File: src/rtl/io_responder_pkg.sv
// Shared constants, state encoding and byte helpers for the io_responder block.
package io_responder_pkg;

    localparam int LEN_WORD = 32;
    localparam int LEN_BYTE = 8;

    typedef enum logic [1:0] {
        IO_IDLE  = 2'd0,
        IO_WRITE = 2'd1,
        IO_READ  = 2'd2,
        IO_DONE  = 2'd3
    } io_state_e;

    // Request size is (byte count - 1); size 2 (three bytes) is a legal request.
    localparam logic [1:0] SIZE_B = 2'd0;
    localparam logic [1:0] SIZE_H = 2'd1;
    localparam logic [1:0] SIZE_W = 2'd3;

    function automatic logic [LEN_BYTE-1:0] byte_of(input logic [LEN_WORD-1:0] word,
                                                    input logic [1:0] idx);
        return word[int'(idx)*LEN_BYTE +: LEN_BYTE];
    endfunction

endpackage

File: src/rtl/io_responder_byte_fifo.sv
// Synchronous byte FIFO with occupancy count; a pop on an empty FIFO is ignored.
module io_byte_fifo #(
    parameter int DEPTH = 16,
    parameter int WIDTH = 8
) (
    input  logic                     clk,
    input  logic                     rst,
    input  logic                     push_i,
    input  logic [WIDTH-1:0]         data_i,
    input  logic                     pop_i,
    output logic [WIDTH-1:0]         data_o,
    output logic                     full_o,
    output logic                     empty_o,
    output logic [$clog2(DEPTH):0]   count_o
);

    localparam int AW = $clog2(DEPTH);

    logic [WIDTH-1:0] mem_q [DEPTH];
    logic [AW-1:0]    wr_ptr_q;
    logic [AW-1:0]    rd_ptr_q;
    logic [AW:0]      count_q;
    logic             do_push;
    logic             do_pop;

    assign empty_o = (count_q == '0);
    assign full_o  = (count_q == (AW+1)'(DEPTH));
    assign count_o = count_q;
    assign data_o  = mem_q[rd_ptr_q];

    // A push into a full FIFO still lands when the same cycle frees a slot.
    assign do_pop  = pop_i && !empty_o;
    assign do_push = push_i && (!full_o || do_pop);

    always_ff @(posedge clk) begin
        if (do_push) begin
            mem_q[wr_ptr_q] <= data_i;
        end
    end

    always_ff @(posedge clk or posedge rst) begin
        if (rst) begin
            wr_ptr_q <= '0;
            rd_ptr_q <= '0;
            count_q  <= '0;
        end else begin
            if (do_push) begin
                wr_ptr_q <= wr_ptr_q + 1'b1;
            end
            if (do_pop) begin
                rd_ptr_q <= rd_ptr_q + 1'b1;
            end
            case ({do_push, do_pop})
                2'b10:   count_q <= count_q + 1'b1;
                2'b01:   count_q <= count_q - 1'b1;
                default: count_q <= count_q;
            endcase
        end
    end

endmodule

File: src/rtl/io_responder.sv
// Device end of the core IO port: serialises writes onto the TX byte stream and
// assembles reads from the buffered RX bytes, pulsing io_received on completion.
module io_responder
    import io_responder_pkg::*;
#(
    parameter int FIFO_DEPTH = 16
) (
    input  logic                         clk,
    input  logic                         rst,
    input  logic [1:0]                   size,
    input  logic [LEN_WORD-1:0]          io_i_data,
    output logic [LEN_WORD-1:0]          io_o_data,
    input  logic                         io_write_flag,
    input  logic                         io_read_flag,
    output logic                         io_received,
    output logic [LEN_BYTE-1:0]          tx_data,
    output logic                         tx_valid,
    input  logic                         tx_ready,
    input  logic [LEN_BYTE-1:0]          rx_data,
    input  logic                         rx_valid,
    output logic                         rx_overflow,
    output logic [$clog2(FIFO_DEPTH):0]  rx_count,
    output logic [1:0]                   dbg_state_o
);

    localparam int CW = $clog2(FIFO_DEPTH) + 1;

    io_state_e            state_q;
    logic [1:0]           size_q;
    logic [1:0]           k_q;
    logic [LEN_WORD-1:0]  wdata_q;
    logic [LEN_WORD-1:0]  asm_q;
    logic [LEN_WORD-1:0]  rdata_q;
    logic [LEN_BYTE-1:0]  tx_data_q;
    logic                 tx_valid_q;
    logic                 received_q;
    logic                 overflow_q;

    logic [LEN_WORD-1:0]  asm_d;
    logic                 last_byte;
    logic                 fifo_pop;
    logic                 fifo_full;
    logic                 fifo_empty;
    logic [LEN_BYTE-1:0]  fifo_dout;
    logic [CW-1:0]        fifo_count;

    io_byte_fifo #(
        .DEPTH (FIFO_DEPTH),
        .WIDTH (LEN_BYTE)
    ) u_rx_fifo (
        .clk     (clk),
        .rst     (rst),
        .push_i  (rx_valid),
        .data_i  (rx_data),
        .pop_i   (fifo_pop),
        .data_o  (fifo_dout),
        .full_o  (fifo_full),
        .empty_o (fifo_empty),
        .count_o (fifo_count)
    );

    assign fifo_pop  = (state_q == IO_READ) && !fifo_empty;
    assign last_byte = (k_q == size_q);

    always_comb begin
        asm_d = asm_q;
        asm_d[int'(k_q)*LEN_BYTE +: LEN_BYTE] = fifo_dout;
    end

    // TX handshake: a byte transfers on a rising edge where tx_valid && tx_ready;
    // while tx_valid is high and tx_ready low, tx_data is held unchanged.
    always_ff @(posedge clk or posedge rst) begin
        if (rst) begin
            state_q    <= IO_IDLE;
            size_q     <= '0;
            k_q        <= '0;
            wdata_q    <= '0;
            asm_q      <= '0;
            rdata_q    <= '0;
            tx_data_q  <= '0;
            tx_valid_q <= 1'b0;
            received_q <= 1'b0;
            overflow_q <= 1'b0;
        end else begin
            case (state_q)
                IO_IDLE: begin
                    if (io_write_flag) begin
                        wdata_q    <= io_i_data;
                        size_q     <= size;
                        k_q        <= '0;
                        tx_data_q  <= byte_of(io_i_data, 2'd0);
                        tx_valid_q <= 1'b1;
                        state_q    <= IO_WRITE;
                    end else if (io_read_flag) begin
                        size_q  <= size;
                        asm_q   <= '0;
                        k_q     <= '0;
                        state_q <= IO_READ;
                    end
                end
                IO_WRITE: begin
                    if (tx_ready) begin
                        if (last_byte) begin
                            tx_valid_q <= 1'b0;
                            tx_data_q  <= '0;
                            rdata_q    <= '0;
                            received_q <= 1'b1;
                            state_q    <= IO_DONE;
                        end else begin
                            k_q       <= k_q + 2'd1;
                            tx_data_q <= byte_of(wdata_q, k_q + 2'd1);
                        end
                    end
                end
                IO_READ: begin
                    if (!fifo_empty) begin
                        asm_q <= asm_d;
                        if (last_byte) begin
                            rdata_q    <= asm_d;
                            received_q <= 1'b1;
                            state_q    <= IO_DONE;
                        end else begin
                            k_q <= k_q + 2'd1;
                        end
                    end
                end
                IO_DONE: begin
                    received_q <= 1'b0;
                    state_q    <= IO_IDLE;
                end
                default: begin
                    state_q <= IO_IDLE;
                end
            endcase

            // Sticky: a byte arrived with no room and no pop freeing a slot.
            if (rx_valid && fifo_full && !fifo_pop) begin
                overflow_q <= 1'b1;
            end
        end
    end

    assign io_o_data   = rdata_q;
    assign io_received = received_q;
    assign tx_data     = tx_data_q;
    assign tx_valid    = tx_valid_q;
    assign rx_overflow = overflow_q;
    assign rx_count    = fifo_count;
    assign dbg_state_o = state_q;

endmodule

File: config.mk
export PLATFORM = asap7
export DESIGN_NAME = io_responder
export DESIGN_NICKNAME = d
export VERILOG_FILES = /design/src/rtl/io_responder_pkg.sv /design/src/rtl/io_responder_byte_fifo.sv /design/src/rtl/io_responder.sv
export SDC_FILE = /design/constraint.sdc
export NUM_CORES = 1
export LEC_CHECK = 0
export BUFFER_PORTS_ARGS = -buffer_cell BUFx2_ASAP7_75t_R
export CORE_UTILIZATION = 38
export CORNER = TC
export DETAILED_ROUTE_END_ITERATION = 10
export HOLD_SLACK_MARGIN = 2.0
export MAX_ROUTING_LAYER = M5
export PLACE_DENSITY = 0.53
export SLEW_MARGIN = 20
export SYNTH_ARGS = -nofsm -noshare
export SYNTH_HDL_FRONTEND = slang
export SYNTH_HIERARCHICAL = 1
export SYNTH_MINIMUM_KEEP_SIZE = 0
export SYNTH_SLANG_ARGS = --single-unit
File: constraint.sdc
# times in ps, capacitances in fF
create_clock -name clk -period 1000 [get_ports clk]
set_clock_uncertainty 10 [all_clocks]
set_input_delay 0 -clock clk [delete_from_list [all_inputs] [get_ports clk]]
set_output_delay 0 -clock clk [all_outputs]
set_load 1 [all_outputs]
# Yosys cells after proc, flatten, opt, wreduce, memory -nomap -nowiden
# Memory sizes are Yosys's and may differ from the RTL's.
# Index checks and enable logic that the tools add are counted.
# totals
register_bits	126
ram_bits	128
input_bits	48
out_inout_bits	50
memories	1
# op_classes
n_addsub	6
eq_ne	15
n_shift	3
muxes	39
n_reduce_logical	27
# memory_table
memory	words	word_bits	rd	rd_clocked_by_memory_dff	wr	line_no	source
u_rx_fifo.mem_q	16	8	1	0	1	io_responder_byte_fifo.sv:19	logic [WIDTH-1:0] mem_q [DEPTH];
# op_table
cell	n
2-to-1 mux 32 bit	7
case mux 32 bit (2 select lines)	2
negation 5 -> 33 bit	1
variable shift 8 x 33 -> 32 bit (first input constant)	1
indexed part select 8 x 33 -> 32 bit	1
bitwise mux 32 bit	1
indexed part select 32 x 6 -> 8 bit	1
2-to-1 mux 2 bit	12
2-to-1 mux 8 bit	3
case mux 8 bit (2 select lines)	1
inequality test 2 bit (second input constant)	7
AND reduction 4 bit	3
case mux 5 bit (2 select lines)	1
nonzero test 2 bit	5
AND reduction 3 bit	3
adder 4 x 1 -> 4 bit (second input constant)	2
2-to-1 mux 1 bit	8
case mux 2 bit (4 select lines)	1
== test 2 bit (second input constant)	3
case mux 2 bit (3 select lines)	1
nonzero test 3 bit	2
adder 5 x 1 -> 5 bit (second input constant)	1
== test 5 bit (second input constant)	1
logical AND 1 bit	5
other kinds (13)	17

# Depth between registers and ports, before layout
# Gate-level depths: netlist of run 1.
# depth
ltp_word	8
ltp_mapped	15
depth_no_buf	13

# By module
# The synthesis of run 1 kept the hierarchy.
# modules_own_cells
mod	instances	cells_per_inst	area_each_um2
io_byte_fifo	1	817	102.570
io_responder	1	662	95.834

# Least setup slack after synthesis of run 1
# No wires, ideal clock.
# synth_timing
path_kind	register -> register
startpoint	register u_rx_fifo.count_q[3], in the netlist u_rx_fifo/count_o[3]
endpoint	register u_rx_fifo.count_q[3], in the netlist u_rx_fifo/count_o[3]
arrival_time_ps	484.0
required_ps	968.6
path_slack_ps	484.6
stages_incl_launch_ff	15
n_path_buf	1
synth_period_minus_slack_ps	515.4
path_cell_list	DFFASRHQNx1 AND5x1 INVx1 BUFx2 AND3x1 INVx1 OR3x1 INVx1 FAx1 INVx1 FAx1 INVx1 OR3x1 AND2x2 AO221x1
# synth_via
elab_chain_cells	8
word_cells_on_any_way	14
# synth_lines
item	line_no	source
from (decl)	io_responder_byte_fifo.sv:22	logic [AW:0] count_q;
from (signal assigned)	io_responder_byte_fifo.sv:54	2'b10: count_q <= count_q + 1'b1;
from (signal assigned)	io_responder_byte_fifo.sv:55	2'b01: count_q <= count_q - 1'b1;
from (signal assigned)	io_responder_byte_fifo.sv:56	default: count_q <= count_q;
zero test 5 bit (*)	io_responder_byte_fifo.sv:26	assign empty_o = (count_q == '0);
named net fifo_empty	io_responder.sv:43	logic fifo_empty;
zero test 1 bit (*)	io_responder.sv:62	assign fifo_pop = (state_q == IO_READ) && !fifo_empty;
logical AND 1 bit (*)	io_responder.sv:62	
named net fifo_pop	io_responder.sv:41	logic fifo_pop;
logical AND 1 bit (*)	io_responder_byte_fifo.sv:32	assign do_pop = pop_i && !empty_o;
logical OR 1 bit	io_responder_byte_fifo.sv:33	assign do_push = push_i && (!full_o || do_pop);
logical AND 1 bit	io_responder_byte_fifo.sv:33	
== test 2 x 1 -> 1 bit / == test 2 bit (equally long branches)	io_responder_byte_fifo.sv:53	case ({do_push, do_pop})
case mux 5 bit (2 select lines) / nonzero test 2 bit (equally long branches)	--	
# Mark *: on every way through the listed nets, which the timed path passes. The rest lies on a longest branch.
# A chain may end at the register's enable or synchronous reset.

# Final worst setup path of run 1
# layout_timing
startpoint	register u_rx_fifo.count_q[3], in the netlist u_rx_fifo/count_o[3]
endpoint	memory u_rx_fifo.mem_q[6][3]
# layout_via
elab_chain_cells	8
word_cells_on_any_way	10
# layout_lines
item	line_no	source
zero test 5 bit	io_responder_byte_fifo.sv:26	
named net fifo_empty	io_responder.sv:43	
zero test 1 bit	io_responder.sv:62	
logical AND 1 bit	io_responder.sv:62	
named net fifo_pop	io_responder.sv:41	
logical AND 1 bit	io_responder_byte_fifo.sv:32	
logical OR 1 bit	io_responder_byte_fifo.sv:33	
logical AND 1 bit	io_responder_byte_fifo.sv:33	
2-to-1 mux 1 bit	io_responder_byte_fifo.sv:36	if (do_push) begin
2-to-1 mux 1 bit (implied by the code)	io_responder_byte_fifo.sv:37	mem_q[wr_ptr_q] <= data_i;
to (decl)	io_responder_byte_fifo.sv:19	
# The timed path passes the listed nets, and every way through them passes these cells.

==> results.md, run 1 <==
* Status: finished clean
* Die Footprint at 617 um2
* Clock Path Buffers at 3
* Share of power burned in registers at 34.9%
* Sw frac at 39.2%
* Adder-cell area share of the yosys netlist at 0.206%
* Reg2Reg Depth at 9
* Clock sink total at 254
* Die H at 24.8 um
* Post-route clock period utilization at 63.4%
* Complex-gate fraction of the synthesized area at 27.7%
* Synth cell types at 39
* Hold depth at 6
* Port Buffers at 97
* Initial Utilization at 38.4%
* Post-synth top area share at 24.1%
* Final hold vios at 0
* Synth warn at 33
* CTS-repair resized insts at 0
* DR WL/cell at 2.48 um
* Residual DRC count at 0
* Routed via count at 15399
* Crit-path max cell delay at 94 ps
* Core area at 517 um2
* CP max-delay cell: AOI211x1
* M2 WL at 2060 um
* Antenna cells at 0
* Via density at 7.56
* Area Overhead vs Synth at 17.0%
* Combinational cell fraction of total power at 52.0%
* Yosys reg bits at 254
* Share of post-route cells with drive strength above 1 at 34.6%
* Worst EP arrival at 705 ps
* WL M3 at 2530 um
* Final setup vio count at 0
* TritonCTS clock tree: done
* Largest family of logic cells by synthesized area: compound AO/OA/AOI/OAI gates
* Largest net degree at the start of global routing at 83
* Min Hold Slack at 4.34 ps
* Number of global-route vias before repair at 13576
* Clock slew at reported path FFs at 18 ps
* Setup Buffers After CTS at 0
* Nets at 1908
* DRT iter0 DRCs at 417
* Worst Path Max Fanout at 27
* Worst VDD drop at 2890 uV
* Num rows at 84
* R2r setup slk at 366 ps
* Clock Latency Late Sink at 88 ps
* Internal power component at 0.00110 W
* Max-slew violations at 0
* Synthesized area at 198 um2
* Synth top area cells: DFFASRHQNx1 24%, DFFHQNx1 19%, AO21x1 6.7%
* Unrepaired setup endpoints after global routing: no
* Required @ worst endpoint at 1071 ps
* 1st-pass router iterations at 4
* Chip Width at 24.8 um
* Gr usage total at 12.6%
* Clock power frac at 13.2%
* Crit Path Category: flip-flop to flip-flop
* Yosys top cell by area: DFFASRHQNx1
* P per Cell Area at 7780 nW/um2
* Num CTS Buffers at 16
* Endpoint, Worst Hold: u_rx_fifo/count_o[0]
* Utilization after layout at 44.9%
* Clock Root Buffer: BUFx8
* Crit path launch type: flip-flop
* Reg-to-Reg End: u_rx_fifo/mem_q[6][3]
* Simple-gate share of the synthesized area at 19.0%
* Measured slew at the worst slew-check pin at 243 ps
* Top-count cell post-synth: INVx1
* Number of routed nets with antenna violations at 0
* First-pass GRT wire length at 7610 um
* Rel. slew slack at 24.1%
* Post-Syn Area per Cell at 0.134 um2
* Final Critical Period at 634 ps
* Element type at the critical path end: flip-flop
* Gpl congestion at 0.590
* Synth Instances at 1479
* Path type of the worst min-delay path: primary input to flip-flop
* Leakage Power at 168 nW
* Global route overflow at 0
* Hold buffer count at cts at 253
* Top cells by count, synth: 196 x INVx1, 151 x AO21x1, 137 x NAND2x1, 128 x DFFHQNx1, 126 x DFFASRHQNx1
* Maxcap violations at 0
* Register area share after synthesis at 42.9%
* Final WL at 5050 um
* XOR/XNOR Fraction of Synth Area at 0.808%
* Crit-path cells: AND5x1 > INVx1 > AND3x1 > NOR2x1 > AOI211x1 > BUFx3 > AND2x2 > AO21x1 > BUFx2
* F_max at 1580 MHz
* Worst hold start: rx_valid
* Net Sw Power at 0.000709 W
* Top FF cell, synth: DFFHQNx1
* Routed length on M4 at 347 um
* H-tree lvl count at 1
* Hpwl dp at 3110 um
* Asr flop ratio synth at 49.6%
* R2R Path Start: u_rx_fifo/count_o[3]
* Final TNS setup at 0 ps
* # IOs at 98
-- per-stage QoR --
step	total power, W	area, um2	instances	worst slack, ps
2_1_floorplan	0.00141	204	1603	485
3_3_place_gp	0.00151	207	1755	407
3_5_place_dp	0.00151	207	1755	402
4_1_cts	0.00180	232	2036	382
5_1_grt	0.00187	232	2036	353
6_report	0.00181	232	2036	366
-- logic make-up after synthesis --
kind of cell / after synthesis
and+or+nand+nor: 398
other: 2
AOI/OAI and AO/OA: 489
xor gates and xnor gates: 10
adders and majority gates: 2
DFF: 254
buffers and inverters: 324
-- per-layer routing --
metal	GRT usage, %	vias up	share of wire [%]
M1	-	5820	-
M2	23.4	8673	41
M3	20.3	808	50
M4	1.61	98	6.9
M5	1.53	0	2.2
M6	-	0	0
M7	-	-	0
-- worst max-delay path, delay by kind of cell, from the launching register on --
family	cells	cell delay [ps]
AOI/OAI and AO/OA	2	119
buffers and inverters	3	158
DFF	1	79
and+or+nand+nor	4	233
-- layout by cell type (no fill, tap or decap), types with 19 or more instances in the layout --
cell,instances
OAI21x1,19
OR3x1,43
OA21x2,100
AND5x1,34
DFFASRHQNx1,126
OR4x1,42
NAND2x1,137
AND3x1,69
AO21x1,151
AOI21x1,61
OR5x1,19
DFFHQNx1,128
INVx1,195
OA211x2,90
TIEHIx1,126
BUFx2,352
-- how the worst max path moves through the flow --
stage                    startpoint                      to  slack [ps]  cells after the start
2_1_floorplan  u_rx_fifo/count_o[3]    u_rx_fifo/count_o[3]         485                     14
3_3_place_gp   u_rx_fifo/count_o[3]   u_rx_fifo/mem_q[2][4]         407                      8
3_5_place_dp   u_rx_fifo/count_o[3]   u_rx_fifo/mem_q[2][4]         402                      8
4_1_cts        u_rx_fifo/count_o[3]  u_rx_fifo/mem_q[10][4]         382                      9
5_1_grt        u_rx_fifo/count_o[3]   u_rx_fifo/mem_q[6][7]         353                      9
6_report       u_rx_fifo/count_o[3]   u_rx_fifo/mem_q[6][3]         366                      9
-- power groups by stage --
stage	Combinational, W	Sequential [W]	Clock [W]
after CTS	0.000933	0.000630	0.000241
after detailed placement	0.000875	0.000639	0
final	0.000939	0.000630	0.000238
after global routing	0.000983	0.000639	0.000248
after global placement	0.000872	0.000639	0
after floorplan	0.000797	0.000614	0
-- flip-flops by register name (all words and copies together), names as in the netlist --
register	flops
dbg_state_o	2
asm_q	32
u_rx_fifo/wr_ptr_q	4
size_q	2
wdata_q	32
k_q	2
io_o_data	32
u_rx_fifo/count_o	5
io_received	1
tx_data	8
u_rx_fifo/rd_ptr_q	4
u_rx_fifo/mem_q	128
rx_overflow	1
tx_valid	1
-- final cells by class --
class	instances	area, um2
Fill cell	2522	285
Sequential cell	254	85.1
Tie cell	126	5.51
Timing Repair Buffer	364	26.8
Tap cell	168	4.90
Clock inverter	2	0.190
Clock buffer	26	6.24
Inverter	197	8.68
Multi-Input combinational cell	899	94.7
No activity file was read; power rests on OpenSTA's default activity.
==> run 2: changes to the inputs <==
==> constraint.sdc (replaced) <==
# times in ps, capacitances in fF
create_clock -name clk -period 660 [get_ports clk]
set_clock_uncertainty 10 [all_clocks]
set_input_delay 0 -clock clk [delete_from_list [all_inputs] [get_ports clk]]
set_output_delay 0 -clock clk [all_outputs]
set_load 1 [all_outputs]
==> results.md, run 2 (synthesized netlist as in run 1, its figures left out) <==
* 1st-pass router iterations at 6 (was 4)
* Final Critical Period at 511 ps (was 634 ps)
* TritonCTS clock tree: done (unchanged)
* Number of global-route vias before repair at 13705 (was 13576)
* DRT iter0 DRCs at 446 (was 417)
* P per Cell Area at 11800 nW/um2 (was 7780 nW/um2)
* Crit path launch: u_rx_fifo/count_o[3] (unchanged)
* Num CTS Buffers at 17 (was 16)
* Crit-path max cell delay at 80 ps (was 94 ps)
* Commonest cells after routing, fill and taps aside: 358 x BUFx2, 195 x INVx1, 151 x AO21x1, 137 x NAND2x1, 128 x DFFHQNx1 (was 352 x BUFx2, 195 x INVx1, 151 x AO21x1, 137 x NAND2x1, 128 x DFFHQNx1)
* DR WL/cell at 2.48 um (about the same)
* Endpoint, Worst Hold: u_rx_fifo/mem_q[15][6] (was u_rx_fifo/count_o[0])
* Gr usage total at 12.6% (about the same)
* Worst hold start: rx_data[6] (was rx_valid)
* Pwr Total at 0.00275 W (was 0.00181 W)
* Max reg flops at 128 (unchanged)
* CP dominant cell by count: INVx1
* Core area at 517 um2 (unchanged)
* Hpwl dp at 3110 um (about the same)
* Placed cells at 1758 (was 1755)
* Initial Utilization at 38.4% (unchanged)
* Worst Path Buf+Inv at 5 (was 3)
* Number of routed nets with antenna violations at 0 (unchanged)
* CP max-delay cell: DFFASRHQNx1 (was AOI211x1)
* Residual DRC count at 0 (unchanged)
* Die Footprint at 617 um2 (unchanged)
* Crit path launch type: flip-flop (unchanged)
* Element type at the critical path end: flip-flop (unchanged)
* Unrepaired setup endpoints after global routing: no (unchanged)
* Final setup vio count at 0 (unchanged)
* Worst Path Max Fanout at 7 (was 27)
* Reg2Reg Depth at 13 (was 9)
* Area Overhead vs Synth at 17.8% (was 17.0%)
* Cell family with most CP delay: simple AND/OR/NAND/NOR gates (unchanged)
* Antenna cells at 0 (unchanged)
* Die H at 24.8 um (unchanged)
* CTS-repair resized insts at 0 (unchanged)
* Via density at 7.62 (was 7.56)
* Share of post-route cells with drive strength above 1 at 34.9% (was 34.6%)
* Worst VDD drop at 3160 uV (was 2890 uV)
* Clock slew at reported path FFs at 18 ps (about the same)
* Final std cells w/o fill at 2045 (was 2036)
* Clock Path Buffers at 3 (unchanged)
* Required @ worst endpoint at 722 ps (was 1071 ps)
* H-tree lvl count at 1 (unchanged)
* Crit-path cells: AND5x1 > INVx1 > AND3x1 > INVx1 > OR3x1 > INVx1 > FAx1 > INVx1 > FAx1 > INVx1 > OR3x1 > AND2x2 > AO221x1 (was AND5x1 > INVx1 > AND3x1 > NOR2x1 > AOI211x1 > BUFx3 > AND2x2 > AO21x1 > BUFx2)
* Status: finished clean (unchanged)
* Max-slew violations at 0 (unchanged)
* Clock sink total at 254 (unchanged)
* Commonest non-fill, non-tap cell in the layout: BUFx2 (unchanged)
* Leakage Power at 171 nW (was 168 nW)
* Final WL at 5070 um (was 5050 um)
* Worst EP arrival at 573 ps (was 705 ps)
* Rel. slew slack at 16.5% (was 24.1%)
* Measured slew at the worst slew-check pin at 267 ps (was 243 ps)
* Setup Buffers After CTS at 0 (unchanged)
* Largest net degree at the start of global routing at 114 (was 83)
* Chip Width at 24.8 um (unchanged)
* Num rows at 84 (unchanged)
* First-pass GRT wire length at 7660 um (was 7610 um)
* Port Buffers at 97 (unchanged)
* Global route overflow at 0 (unchanged)
* Path type of the worst min-delay path: primary input to flip-flop (unchanged)
* Clock Root Buffer: BUFx8 (unchanged)
* Clock Latency Late Sink at 89 ps (was 88 ps)
* R2R Path Start: u_rx_fifo/count_o[3] (unchanged)
* Hold depth at 6 (unchanged)
* Maxcap violations at 0 (unchanged)
* Reg-to-Reg End: u_rx_fifo/count_o[3] (was u_rx_fifo/mem_q[6][3])
* R2r setup slk at 149 ps (was 366 ps)
* Final hold vios at 0 (unchanged)
* Post-route clock period utilization at 77.5% (was 63.4%)
* # IOs at 98 (unchanged)
* Fin area at 234 um2 (was 232 um2)
* Routed via count at 15587 (was 15399)
* F_max at 1960 MHz (was 1580 MHz)
* Final TNS setup at 0 ps (unchanged)
* Crit Path Category: flip-flop to flip-flop (unchanged)
* Post-DP Area at 208 um2 (was 207 um2)
* Gpl congestion at 0.624 (was 0.590)
* Biggest register: u_rx_fifo/mem_q (unchanged)
* Utilization after layout at 45.2% (was 44.9%)
* Nets at 1916 (was 1908)
run 2: cell count changes in the layout (fill, tap and decap cells not counted):
cell	change
BUFx2	+6
BUFx3	+1
BUFx8	-2
INVx8	+1
BUFx10	+1
BUFx24	+2
BUFx4f	-2
INVx2	+1
INVx6	-1
BUFx6f	+1
CKINVDCx14	+1
run 2: timing repair:
item | 4_1_cts | 5_1_grt
setup endpoints to repair | 0 | 0
endpoints found under the hold margin | 312 | 6
hold buffers | 254 | 1
run 2: metal layers:
layer,global-route usage (%),vias up,wire (um)
M7,-,-,0
M6,-,0,0
M5,1.50,0,107
M4,1.42,112,376
M3,19.8,871,2480
M2,24.1,8767,2110
M1,-,5837,-
run 2: worst max path at each step:
stage | endpoint | depth (start not counted)
global placement | u_rx_fifo/count_o[3] | 13
floorplan | u_rx_fifo/count_o[3] | 14
detailed placement | u_rx_fifo/count_o[3] | 13
finish | u_rx_fifo/count_o[3] | 13
CTS | u_rx_fifo/count_o[3] | 13
global route | u_rx_fifo/count_o[3] | 13
run 2: layout make-up:
cell class | count | area, um2
fillers | 2647 | 283
clock inverters | 4 | 0.685
flip-flops and latches | 254 | 85.1
clock buffers | 26 | 5.95
multi-input cells | 899 | 94.7
well taps | 168 | 4.90
inverters | 197 | 8.68
repair buffers | 371 | 28.3
tie cells | 126 | 5.51
run 2: report_power, final:
| group | leakage, nW | internal [W] | switching [W] |
|---|---|---|---|
| registers | 50.7 | 0.000803 | 0.000151 |
| logic | 110 | 0.000669 | 0.000765 |
| clock network | 9.67 | 0.000189 | 0.000173 |
run 2: metrics by stage:
stage	hold WS, ps	setup WS [ps]
global route	3.46	133
global placement	17.3	160
finish	5.58	149
floorplan	-4.39	145
detailed placement	17.3	153
CTS	2.31	153
run 2: worst reg2reg max path, stage by stage, from the launching register on:
cell	delay, ps
DFFASRHQNx1	80
AND5x1	57
INVx1	22
AND3x1	47
INVx1	36
OR3x1	46
INVx1	27
FAx1	29
INVx1	26
FAx1	30
INVx1	20
OR3x1	19
AND2x2	19
AO221x1	25
==> run 3: changes to the inputs <==
==> constraint.sdc (replaced) <==
# times in ps, capacitances in fF
create_clock -name clk -period 510 [get_ports clk]
set_clock_uncertainty 10 [all_clocks]
set_input_delay 0 -clock clk [delete_from_list [all_inputs] [get_ports clk]]
set_output_delay 0 -clock clk [all_outputs]
set_load 1 [all_outputs]
==> results.md, run 3 (synthesized netlist as in run 1, its figures left out) <==
* Die Footprint at 617 um2 (unchanged)
* Crit-path cells: AND5x2 > INVx1 > AND3x1 > INVx2 > OR3x1 > INVx1 > FAx1 > INVx1 > FAx1 > INVx1 > OR3x1 > AND2x2 > AO221x1 (was AND5x1 > INVx1 > AND3x1 > INVx1 > OR3x1 > INVx1 > FAx1 > INVx1 > FAx1 > INVx1 > OR3x1 > AND2x2 > AO221x1)
* CP max-delay cell: DFFASRHQNx1 (unchanged)
* Via density at 7.61 (was 7.62)
* Die H at 24.8 um (unchanged)
* Final TNS setup at 0 ps (unchanged)
* Final hold vios at 0 (unchanged)
* TritonCTS clock tree: done (unchanged)
* CP dominant cell by count: INVx1 (unchanged)
* Clock Root Buffer: BUFx8 (unchanged)
* Hpwl dp at 3230 um (was 3110 um)
* Final WS setup at 34.6 ps (was 149 ps)
* DRT iter0 DRCs at 412 (was 446)
* Crit-path max cell delay at 80 ps (about the same)
* Final WL at 5280 um (was 5070 um)
* Final Critical Period at 475 ps (was 511 ps)
* Core area at 517 um2 (unchanged)
* Rel. slew slack at 40.3% (was 16.5%)
* Number of routed nets with antenna violations at 0 (unchanged)
* Setup Buffers After CTS at 0 (unchanged)
* Clock power frac at 13.8% (was 13.1%)
* Worst Path Max Fanout at 6 (was 7)
* Commonest cells after routing, fill and taps aside: 350 x BUFx2, 194 x INVx1, 151 x AO21x1, 137 x NAND2x1, 128 x DFFHQNx1 (was 358 x BUFx2, 195 x INVx1, 151 x AO21x1, 137 x NAND2x1, 128 x DFFHQNx1)
* Routed via count at 15598 (was 15587)
* Commonest non-fill, non-tap cell in the layout: BUFx2 (unchanged)
* Worst VDD drop at 4170 uV (was 3160 uV)
* Worst Path Buf+Inv at 5 (unchanged)
* Gpl congestion at 0.600 (was 0.624)
* Worst EP arrival at 536 ps (was 573 ps)
* Port Buffers at 97 (unchanged)
* Num CTS Buffers at 17 (unchanged)
* H-tree lvl count at 1 (unchanged)
* Sw frac at 39.6% (about the same)
* Measured slew at the worst slew-check pin at 191 ps (was 267 ps)
* Area Overhead vs Synth at 18.4% (was 17.8%)
* Num rows at 84 (unchanged)
* R2R Path Start: u_rx_fifo/count_o[2] (was u_rx_fifo/count_o[3])
* Pre-CTS setup slack at 40.9 ps (was 153 ps)
* Maxcap violations at 0 (unchanged)
* Combinational cell fraction of total power at 52.5% (was 52.2%)
* Max-slew violations at 0 (unchanged)
* Clock slew at reported path FFs at 16 ps (was 18 ps)
* Biggest register: u_rx_fifo/mem_q (unchanged)
* Clock Path Buffers at 3 (unchanged)
* DR WL/cell at 2.58 um (was 2.48 um)
* Fin area at 235 um2 (was 234 um2)
* Post-DP Area at 209 um2 (was 208 um2)
* Post-route clock period utilization at 93.2% (was 77.5%)
* Utilization after layout at 45.5% (was 45.2%)
* Element type at the critical path end: flip-flop (unchanged)
* P per Cell Area at 15400 nW/um2 (was 11800 nW/um2)
* Number of global-route vias before repair at 13790 (was 13705)
* Leakage Power at 173 nW (was 171 nW)
* Crit path launch type: flip-flop (unchanged)
* Global route overflow at 0 (unchanged)
* Chip Width at 24.8 um (unchanged)
* Net Sw Power at 0.00143 W (was 0.00109 W)
* Path type of the worst min-delay path: primary input to asynchronous set/reset pin (was primary input to flip-flop)
* Nets at 1922 (was 1916)
* Unrepaired setup endpoints after global routing: no (unchanged)
* Status: finished clean (unchanged)
* Antenna cells at 0 (unchanged)
* F_max at 2100 MHz (was 1960 MHz)
* Crit Path Category: flip-flop to flip-flop (unchanged)
* 1st-pass router iterations at 4 (was 6)
* Clock sink total at 254 (unchanged)
* Required @ worst endpoint at 571 ps (was 722 ps)
* Share of power burned in registers at 33.6% (was 34.7%)
* Share of post-route cells with drive strength above 1 at 35.2% (was 34.9%)
* # IOs at 98 (unchanged)
* Crit path launch: u_rx_fifo/count_o[2] (was u_rx_fifo/count_o[3])
* Final setup vio count at 0 (unchanged)
* Initial Utilization at 38.4% (unchanged)
* Clock Latency Late Sink at 90 ps (was 89 ps)
* Residual DRC count at 0 (unchanged)
* Pwr Total at 0.00361 W (was 0.00275 W)
* Max reg flops at 128 (unchanged)
* Internal power component at 0.00218 W (was 0.00166 W)
* Largest net degree at the start of global routing at 82 (was 114)
* Cell family with most CP delay: simple AND/OR/NAND/NOR gates (unchanged)
* Gr usage total at 13.1% (was 12.6%)
* First-pass GRT wire length at 7880 um (was 7660 um)
==> run 3: final timing paths <==
check | endpoint | slack (ps) | cells after the start
max reg2reg | u_rx_fifo/count_o[3] | 35 | 13
max | u_rx_fifo/count_o[3] | 35 | 13
min reg2reg | io_received | 48 | 1
max in group asynchronous | asm_q[9] | 376 | 10
min in group clk | wdata_q[1] | 7 | 5
min | wdata_q[31] | 5 | 8
==> run 3: metrics by stage <==
step                hold slack [ps]  std cells
floorplan                     -4.39       1603
global placement               17.3       1767
detailed placement             17.3       1767
CTS                            2.57       2047
global route                   2.07       2050
finish                         5.12       2050
==> run 3: repair_timing <==
action | in CTS | in global routing
hold endpoints to repair | 271 | 2
gates resized for setup | 0 | 0
hold buffers | 251 | 1
==> run 3: power by group through the flow <==
stage | Sequential, W | Clock (W) | Combinational (W)
finish | 0.00122 | 0.000499 | 0.00190
global route | 0.00123 | 0.000520 | 0.00199
CTS | 0.00122 | 0.000504 | 0.00189
detailed placement | 0.00123 | 0 | 0.00177
global placement | 0.00123 | 0 | 0.00177
floorplan | 0.00120 | 0 | 0.00156
==> run 3: cell type report <==
cell class                 count  area, um2
sequential                   254       85.1
clock buffer                  22       6.28
timing repair buffer         377       28.7
inverter                     197       8.69
tie                          126       5.51
tap                          168       4.90
clock inverter                 7      0.860
multi-input combinational    899       94.9
fill                        2568        282
==> run 3: tightest hold or removal path, cell delays in order <==
cell and delay [ps]:
BUFx2 15, BUFx2 17, BUFx2 17, BUFx2 17
BUFx2 17, BUFx2 17, BUFx2 20, INVx3 11
==> run 3: routing by layer <==
layer | up-vias | GRT usage, % | wire (um)
M2 | 8856 | 24.1 | 2120
M1 | 5848 | - | -
M5 | 0 | 1.79 | 133
M7 | - | - | 0
M3 | 791 | 21.0 | 2660
M4 | 103 | 1.79 | 372
M6 | 0 | - | 0
